`config.mk`:
```
export PLATFORM = asap7
export DESIGN_NAME = nanov_digit_alu
export DESIGN_NICKNAME = d
export VERILOG_FILES = /design/src/rtl/nanov_digit_alu.sv
export SDC_FILE = /design/constraint.sdc
export NUM_CORES = 1
export LEC_CHECK = 0
export ABC_CLOCK_PERIOD_IN_PS = 770
export BUFFER_PORTS_ARGS = -buffer_cell BUFx2_ASAP7_75t_R
export CAP_MARGIN = 10
export CORE_MARGIN = 1.2
export CORE_UTILIZATION = 45
export CORNER = WC
export DETAILED_ROUTE_END_ITERATION = 10
export PLACE_DENSITY_LB_ADDON = 0.05
export SLEW_MARGIN = 5
export SYNTH_ARGS = -nofsm -noshare
export SYNTH_HDL_FRONTEND = slang
export SYNTH_SLANG_ARGS = --single-unit
```
`constraint.sdc`:
```
# times in ps, capacitances in fF
create_clock -name clk -period 770 [get_ports clk]
set_input_delay 0 -clock clk [delete_from_list [all_inputs] [get_ports clk]]
set_output_delay 0 -clock clk [all_outputs]
set_load 0.5 [all_outputs]
```
`src/rtl/nanov_digit_alu.sv`:
```
// nanov_digit_alu: digit-serial integer ALU. It streams XLEN-bit operands LSB-first,
// DIGIT_W bits per enabled beat.
// It always computes eq / signed-lt / unsigned-lt flags from an internal a-b path.
// Optional feature macro: NANOV_SHIFT_EN. When defined, it adds SLL/SRL/SRA,
// the OUT state and the XLEN-bit operand buffer. When undefined, ops 7-9 act as reserved.
module nanov_digit_alu #(
    parameter int DIGIT_W = 1,
    parameter int XLEN    = 32
) (
    input  logic               clk,
    input  logic               rst,
    input  logic               start,
    input  logic [3:0]         op,
    input  logic [4:0]         shamt,
    input  logic               en,
    input  logic [DIGIT_W-1:0] a_in,
    input  logic [DIGIT_W-1:0] b_in,
    output logic [DIGIT_W-1:0] res_out,
    output logic               res_valid,
    output logic               busy,
    output logic               done,
    output logic               flag_eq,
    output logic               flag_lt,
    output logic               flag_ltu
);

    localparam int N  = XLEN / DIGIT_W;
    localparam int CW = (N > 1) ? $clog2(N) : 1;
    localparam logic [CW-1:0] LAST = CW'(N - 1);

    typedef enum logic [3:0] {
        OP_ADD  = 4'd0,
        OP_SUB  = 4'd1,
        OP_AND  = 4'd2,
        OP_OR   = 4'd3,
        OP_XOR  = 4'd4,
        OP_SLT  = 4'd5,
        OP_SLTU = 4'd6,
        OP_SLL  = 4'd7,
        OP_SRL  = 4'd8,
        OP_SRA  = 4'd9
    } op_t;

`ifdef NANOV_SHIFT_EN
    typedef enum logic [1:0] {IDLE, RUN, OUT} state_t;
`else
    typedef enum logic [0:0] {IDLE, RUN} state_t;
`endif

    state_t          state, state_nx;
    logic [CW-1:0]   cnt;
    op_t             op_q;
    logic            carry, fcarry, feq;
    logic            h_eq, h_lt, h_ltu;

    logic            first, last;
    logic            ci;
    logic [DIGIT_W-1:0] bx;
    logic [DIGIT_W:0]   add_full, sub_full;
    logic            eq_now, lt_now, ltu_now;
    logic            cur_eq, cur_lt, cur_ltu;
    logic            is_shift;

`ifdef NANOV_SHIFT_EN
    logic [4:0]      shamt_q;
    logic [XLEN-1:0] buf_q, buf_in, shifted;
    logic            p_eq, p_lt, p_ltu;
`else
    logic            unused_shamt;
    assign unused_shamt = ^shamt;
`endif

    // Per-beat arithmetic: op-dependent adder plus an op-independent a-b flag path
    always_comb begin
        first    = (cnt == '0);
        last     = (cnt == LAST);
        ci       = first ? (op_q == OP_SUB) : carry;
        bx       = (op_q == OP_SUB) ? ~b_in : b_in;
        add_full = {1'b0, a_in} + {1'b0, bx} + {{DIGIT_W{1'b0}}, ci};
        sub_full = {1'b0, a_in} + {1'b0, ~b_in} + {{DIGIT_W{1'b0}}, (first ? 1'b1 : fcarry)};
        // a==b exactly when every digit of a-b is zero
        eq_now   = (first | feq) & (sub_full[DIGIT_W-1:0] == '0);
        ltu_now  = ~sub_full[DIGIT_W];
        lt_now   = (a_in[DIGIT_W-1] != b_in[DIGIT_W-1]) ? a_in[DIGIT_W-1]
                                                        : sub_full[DIGIT_W-1];
`ifdef NANOV_SHIFT_EN
        is_shift = (op_q inside {OP_SLL, OP_SRL, OP_SRA});
`else
        is_shift = 1'b0;
`endif
    end

`ifdef NANOV_SHIFT_EN
    // Shift network applied to the fully assembled operand on the last RUN beat
    always_comb begin
        buf_in = {a_in, buf_q[XLEN-1:DIGIT_W]};
        case (op_q)
            OP_SLL:  shifted = buf_in << shamt_q;
            OP_SRL:  shifted = buf_in >> shamt_q;
            OP_SRA:  shifted = $signed(buf_in) >>> shamt_q;
            default: shifted = buf_in;
        endcase
    end
`endif

    // State register
    always_ff @(posedge clk) begin
        if (rst) state <= IDLE;
        else     state <= state_nx;
    end

    // Next-state logic
    always_comb begin
        state_nx = state;
        case (state)
            IDLE: if (start) state_nx = RUN;
            RUN: begin
                if (en && last) begin
`ifdef NANOV_SHIFT_EN
                    state_nx = is_shift ? OUT : IDLE;
`else
                    state_nx = IDLE;
`endif
                end
            end
`ifdef NANOV_SHIFT_EN
            OUT: if (en && last) state_nx = IDLE;
`endif
            default: state_nx = IDLE;
        endcase
    end

    // Output decode: zero-latency result digits, done strobe, flag presentation
    always_comb begin
        res_out   = '0;
        res_valid = 1'b0;
        done      = 1'b0;
        busy      = 1'b0;
        cur_eq    = eq_now;
        cur_lt    = lt_now;
        cur_ltu   = ltu_now;
`ifdef NANOV_SHIFT_EN
        if (state == OUT) begin
            cur_eq  = p_eq;
            cur_lt  = p_lt;
            cur_ltu = p_ltu;
        end
`endif
        if (!rst) begin
            busy = (state != IDLE);
            case (state)
                RUN: begin
                    if (en) begin
                        done = last && !is_shift;
                        case (op_q)
                            OP_ADD, OP_SUB: begin res_out = add_full[DIGIT_W-1:0]; res_valid = 1'b1; end
                            OP_AND: begin res_out = a_in & b_in; res_valid = 1'b1; end
                            OP_OR:  begin res_out = a_in | b_in; res_valid = 1'b1; end
                            OP_XOR: begin res_out = a_in ^ b_in; res_valid = 1'b1; end
                            OP_SLT:  if (last) begin res_out = DIGIT_W'(lt_now);  res_valid = 1'b1; end
                            OP_SLTU: if (last) begin res_out = DIGIT_W'(ltu_now); res_valid = 1'b1; end
                            default: res_valid = !is_shift;
                        endcase
                    end
                end
`ifdef NANOV_SHIFT_EN
                OUT: begin
                    if (en) begin
                        res_out   = buf_q[DIGIT_W-1:0];
                        res_valid = 1'b1;
                        done      = last;
                    end
                end
`endif
                default: ;
            endcase
        end
        flag_eq  = rst ? 1'b0 : (done ? cur_eq  : h_eq);
        flag_lt  = rst ? 1'b0 : (done ? cur_lt  : h_lt);
        flag_ltu = rst ? 1'b0 : (done ? cur_ltu : h_ltu);
    end

    // Datapath registers: beat counter, carries, flag accumulators, shift buffer
    always_ff @(posedge clk) begin
        if (rst) begin
            cnt    <= '0;
            op_q   <= OP_ADD;
            carry  <= 1'b0;
            fcarry <= 1'b0;
            feq    <= 1'b0;
            h_eq   <= 1'b0;
            h_lt   <= 1'b0;
            h_ltu  <= 1'b0;
`ifdef NANOV_SHIFT_EN
            shamt_q <= '0;
            buf_q   <= '0;
            p_eq    <= 1'b0;
            p_lt    <= 1'b0;
            p_ltu   <= 1'b0;
`endif
        end else begin
            case (state)
                IDLE: begin
                    cnt <= '0;
                    if (start) begin
                        op_q <= op_t'(op);
`ifdef NANOV_SHIFT_EN
                        shamt_q <= shamt;
`endif
                    end
                end
                RUN: begin
                    if (en) begin
                        cnt    <= last ? '0 : cnt + 1'b1;
                        carry  <= add_full[DIGIT_W];
                        fcarry <= sub_full[DIGIT_W];
                        feq    <= eq_now;
`ifdef NANOV_SHIFT_EN
                        buf_q <= last ? shifted : buf_in;
                        if (last) begin
                            p_eq  <= eq_now;
                            p_lt  <= lt_now;
                            p_ltu <= ltu_now;
                        end
`endif
                    end
                end
`ifdef NANOV_SHIFT_EN
                OUT: begin
                    if (en) begin
                        cnt   <= last ? '0 : cnt + 1'b1;
                        buf_q <= {{DIGIT_W{1'b0}}, buf_q[XLEN-1:DIGIT_W]};
                    end
                end
`endif
                default: cnt <= '0;
            endcase
            if (done) begin
                h_eq  <= cur_eq;
                h_lt  <= cur_lt;
                h_ltu <= cur_ltu;
            end
        end
    end

endmodule

```
# Yosys cells after proc, flatten, opt, wreduce, memory -nomap -nowiden
# Index checks and enable logic that the tools add are counted.
dict set report classes {
  add_sub_neg 5
  n_eq_ne 9
  mux 31
  n_bitwise 9
  reduce_logical 7
}
# cell n
set op_table {}
lappend op_table {{$mux W1} 26}
lappend op_table {{$eq A4 B3 Y1 const B} 3}
lappend op_table {{$mux W5} 2}
lappend op_table {{$pmux W5 S2} 1}
lappend op_table {{$eq A4 B2 Y1 const B} 2}
lappend op_table {{$pmux W1 S6} 1}
lappend op_table {{$add A5 B1 Y5 const B} 1}
lappend op_table {{$eq A5 B5 Y1 const B} 1}
lappend op_table {{$logic_not A5 Y1} 1}
lappend op_table {{$add A1 B1 Y2} 2}
lappend op_table {{$add A2 B1 Y2} 2}
lappend op_table {{$eq A4 B1 Y1 const B} 1}
lappend op_table {{$logic_not A4 Y1} 1}
lappend op_table {{$not A1 Y1} 4}
lappend op_table {{$reduce_and A2 Y1} 2}
lappend op_table {{$reduce_or A2 Y1} 2}
lappend op_table {{$and A1 B1 Y1} 2}
lappend op_table {{$ne A2 B2 Y1 const B} 1}
lappend op_table {{$or A1 B1 Y1} 2}
lappend op_table {{$pmux W1 S2} 1}
lappend op_table {{$logic_and A1 B1 Y1} 1}
lappend op_table {{$ne A1 B1 Y1} 1}
lappend op_table {{$xor A1 B1 Y1} 1}
dict set report totals {
  regBits 16
  in_bits 15
  output_inout_bits 7
  elab_cells 70
}

# Longest topological paths before layout
dict set report logic_depth {
  ltp_word 9
  ltp_mapped 8
  ltp_nobuf 8
}

# Least setup slack after synthesis
# Ideal clock, no wire load.
dict set report synth_path {
  path_kind {register -> output}
  startpoint {register op_q[0]}
  endpoint {output port res_out}
  arrival_time_ps 420.1
  required_ps 770.0
  slack_ps 349.9
  path_stages_with_launch 8
  n_path_buf 0
  path_cell_list {DFFHQNx1 -> INVx1 -> AND4x1 -> XNOR2x2 -> FAx1 -> OA211x2 -> AO21x1 -> AO22x1}
}
dict set report synth_via {
  elab_chain_len 8
  elab_cells_between_ends 16
  cone_classes {2 x add/sub; 6 x eq/ne; 6 x mux; 2 x reduce/logical}
}
# element line
set synth_rtl {}
lappend synth_rtl {{start: declaration} 52} ;# op_t op_q;
lappend synth_rtl {{start signal: assignment} 206} ;# op_q <= op_t'(op);
lappend synth_rtl {{$eq A4 B1 Y1} {77, 78, 155}}
lappend synth_rtl {{$mux W1} 78} ;# bx = (op_q == OP_SUB) ? ~b_in : b_in;
lappend synth_rtl {{$add A1 B1 Y2} 79} ;# add_full = {1'b0, a_in} + {1'b0, bx} + {{DIGIT_W{1'b0}}, ci};
lappend synth_rtl {{$add A2 B1 Y2} 79}
lappend synth_rtl {{$pmux W1 S6 (*)} 155} ;# case (op_q)
lappend synth_rtl {{$mux W1 (*)} 153} ;# if (en) begin
lappend synth_rtl {{$mux W1 (*)} 151} ;# case (state)
lappend synth_rtl {{$mux W1 (*)} 149} ;# if (!rst) begin
lappend synth_rtl {{end: declaration} 18} ;# output logic [DIGIT_W-1:0] res_out,
# Mark *: on every way between the ends. The rest lies on a longest branch, timed or not.

# Worst setup path after layout
dict set report layout_path {
  startpoint {register cnt[0]}
  endpoint {output port res_out}
}
dict set report layout_via {
  elab_chain_len 9
  elab_cells_between_ends 14
  cone_classes {2 x add/sub; 1 x eq/ne; 9 x mux; 1 x bitwise; 1 x reduce/logical}
}
# element line
set layout_rtl {}
lappend layout_rtl {{start: declaration} 51} ;# logic [CW-1:0] cnt;
lappend layout_rtl {{start signal: assignment} 214} ;# cnt <= last ? '0 : cnt + 1'b1;
lappend layout_rtl {{$logic_not A5 Y1} 75} ;# first = (cnt == '0);
lappend layout_rtl {{$mux W1} 80} ;# sub_full = {1'b0, a_in} + {1'b0, ~b_in} + {{DIGIT_W{1'b0}}, (first ? 1'b1 : fcarry)};
lappend layout_rtl {{$add A2 B1 Y2} 80}
lappend layout_rtl {{$mux W1 or $not A1 Y1 (tied branches)} {84, 83}}
lappend layout_rtl {{$mux W1 (on tied branches)} {160, 161}}
lappend layout_rtl {{$pmux W1 S6 (*)} 155}
lappend layout_rtl {{$mux W1 (*)} 153}
lappend layout_rtl {{$mux W1 (*)} 151}
lappend layout_rtl {{$mux W1 (*)} 149}
# Marks and branches as above.

==> impl_results.md <==
- DRT iter0 DRCs: 28
- Final Cell Area: 16.0 sq um
- Number of vias per cell: 5.81
- Fin Hold WS: 3.65 ps
- CTS tree: done
- Total gr overflow: 0
- Initial Util: 49.3%
- P_int: 0.0000279 W
- Most frequent cell after synthesis: DFFHQNx1
- Most common library cells after synthesis: DFFHQNx1 (16), INVx1 (15), NAND2x1 (10)
- Worst slack, placed: 287 ps
- Outcome: complete, no violations
- Critical path required time: 770 ps
- Clk slew on worst S/H paths: 41 ps
- Max transition margin: 66.9%
- Crit start category: register
- Post-synthesis xor/xnor area fraction: 5.81%
- Reg power frac: 55.3%
- Setup bufs post-CTS: 0
- Syn. warnings: 1
- DRT Pass-1 Iters: 3
- Worst-case clock skew: 4.80 ps
- Placed cell area: 15.3 sq um
- Post-synthesis compound-gate area fraction: 22.5%
- Max FO, Critical Path: 8
- Post-synth top area cell: DFFHQNx1
- Simple-gate area share of the yosys netlist: 23.5%
- Largest net degree at the start of global routing: 9
- PD cells: 2400 nW/um^2
- Tightest Pin Transition: 106 ps
- Top FF cell, synth: DFFHQNx1
- Clock H-tree levels: 1
- WL final: 223 um
- Drt drc: 0
- Clock tree sinks: 16
- Wl on M2: 90 um
- Net Sw Power: 0.0000105 W
- Die extent in y: 7.94 um
- Routability Congestion: 0.466
- Slack of the critical path: 208 ps
- Tcrit/Tclk final: 73.0%
- Register area share after synthesis: 33.8%
- Post-synthesis cell type count: 29
- Total CTS buffers: 3
- Synth Area per Inst: 0.123 sq um
- Total Nets Final: 147
- DR WL M4: 16 um
- Syn_nets: 129
- Cells after synthesis: 112
- Worst Path Arrival: 562 ps
- Synth async-reset ratio: 0%
- Diodes inserted: 0
- Ratio of cells with drive above 1 in the final layout: 45.3%
- Detail Route M3 WL: 106 um
- Layout Area Growth over Synthesis: 16.2%
- First-pass GRT wire length: 392 um
- Number of routed nets with antenna violations: 0
- Longest Clk Path Bufs: 2
- Synth top area cells: DFFHQNx1 (34%), OA211x2 (7.6%), NAND2x1 (6.3%)
- Placed Cells: 156
- Yosys top cell area share: 33.8%
- DR WL/cell: 1.34 um
- Vias: 965
- Tmin final: 562 ps
- Setup TNS: 0 ps
- Root buf cell: BUFx2
- Fillers: 170
- Yosys reg bits: 16
- Final hold vios: 0
- P_leak: 191 nW
- Die Area: 63.0 sq um
- Skew-Pair Late Insertion Delay: 64 ps
- Clock Power Share: 23.1%
- Vias in the first global route: 1,007
- Total core area: 28.0 sq um
- Post-synthesis adder-cell area fraction: 2.96%
- Max rail drop VDD: 1160 uV
- Cell Area, Synth: 13.8 sq um
- Gate power share: 21.6%
- GRT Overall Usage: 4.89%
- Final Instance Count excl. Fillers: 166
- Max-cap viol count: 0
- Width of the die: 7.94 um
- Max-slew violations: 0
- CP Capture Type: output port
- Port buffer count: 16
- CP Class: reg -> out
- RSZ-0062 raised after global routing: no
- Worst Hold Class: in -> reg
- Main combinational cell family by area after synthesis: simple AND/OR/NAND/NOR gates
- DPL Wire Length: 175 um
- Max Clk Rate: 1.78 GHz
- Cell Rows: 19
- Fraction of power spent switching nets: 27.2%
- Endpoints failing setup: 0
- IO Count: 22
==> layer usage <==
| metal | GRT usage (%) | vias up | share of wire, % |
|---|---|---|---|
| M1 | - | 409 | - |
| M2 | 9.86 | 515 | 40 |
| M3 | 9.58 | 29 | 48 |
| M4 | 2.12 | 12 | 7.2 |
| M5 | 2.38 | 0 | 4.5 |
| M6 | 0 | 0 | 0 |
| M7 | 0 | - | 0 |
==> worst max-delay path, cell delays in order (launching register included) <==
cell and delay (ps):
DFFHQNx1 120, AND5x1 100, NAND2x1 23, OA21x2 32
FAx1 66, OA211x2 55, AO21x1 32, AO22x1 39
BUFx2 29
==> state kept, by name, indices dropped and copies added, names as in the netlist <==
| signal | flops |
|---|---|
| cnt | 5 |
| op_q | 4 |
| carry | 1 |
| fcarry | 1 |
| feq | 1 |
| h_eq | 1 |
| h_lt | 1 |
| h_ltu | 1 |
| state | 1 |
==> cells by family after synthesis <==
family	count (synthesis)
and+or+nand+nor	34
AOI/OAI and AO/OA	28
buffers and inverters	27
DFF	16
xor gates and xnor gates	5
adders and majority gates	2
==> cells in the final DEF, fill, tap and decap left out <==
master	n
OR4x2	1
AND4x1	4
BUFx2	26
AOI211x1	1
OAI22x1	1
FAx1	2
AND2x2	2
OR3x1	2
OR5x1	2
DFFHQNx1	16
XOR2x2	4
INVx2	1
OA211x2	9
OA21x2	6
AND5x1	2
AO21x1	5
OR5x2	1
OR3x2	1
XNOR2x2	1
AO21x2	2
NAND2x1	10
OAI21x1	3
OR2x2	3
INVx4	1
INVx1	15
AO22x1	1
NOR2x1	2
AND3x1	4
==> power groups by stage <==
| stage | Clock [W] | Sequential (W) | Combinational (W) |
|---|---|---|---|
| after floorplan | 0 | 0.0000218 | 0.00000740 |
| after detailed placement | 0 | 0.0000221 | 0.00000789 |
| final | 0.00000888 | 0.0000213 | 0.00000832 |
| after global placement | 0 | 0.0000221 | 0.00000780 |
| after CTS | 0.00000912 | 0.0000213 | 0.00000838 |
| after global routing | 0.00000970 | 0.0000214 | 0.00000884 |
==> layout make-up <==
class	count	area, sq um	area share [%]
Tap cell	38	1.11	6.92
Timing Repair Buffer	23	1.68	10.5
Clock buffer	3	0.219	1.36
Inverter	17	0.802	5.00
Multi-Input combinational cell	69	7.55	47.1
Sequential cell	16	4.67	29.1
==> repair_timing <==
item,in CTS,in global routing
resized for setup,0,0
hold buffers,7,0
endpoints found under the hold margin,9,0
endpoints found under the setup margin,0,0
==> final timing paths <==
kind | from | to | slack, ps | cells past startpoint
setup / recovery | cnt[0]$_SDFFE_PP0P_ | res_out | 208 | 8
hold / removal | en | cnt[0]$_SDFFE_PP0P_ | 4 | 3
setup reg to reg | cnt[0]$_SDFFE_PP0P_ | h_eq$_DFF_P_ | 316 | 5
hold reg to reg | h_ltu$_DFF_P_ | h_ltu$_DFF_P_ | 95 | 2
==> per-stage QoR <==
step	utilization, %	total power, W
detailed placement	54.7	0.0000300
finish	57.3	0.0000385
CTS	57.3	0.0000388
floorplan	-	0.0000292
global placement	54.7	0.0000299
global route	57.3	0.0000399
Power figures use the tool's default switching activity.
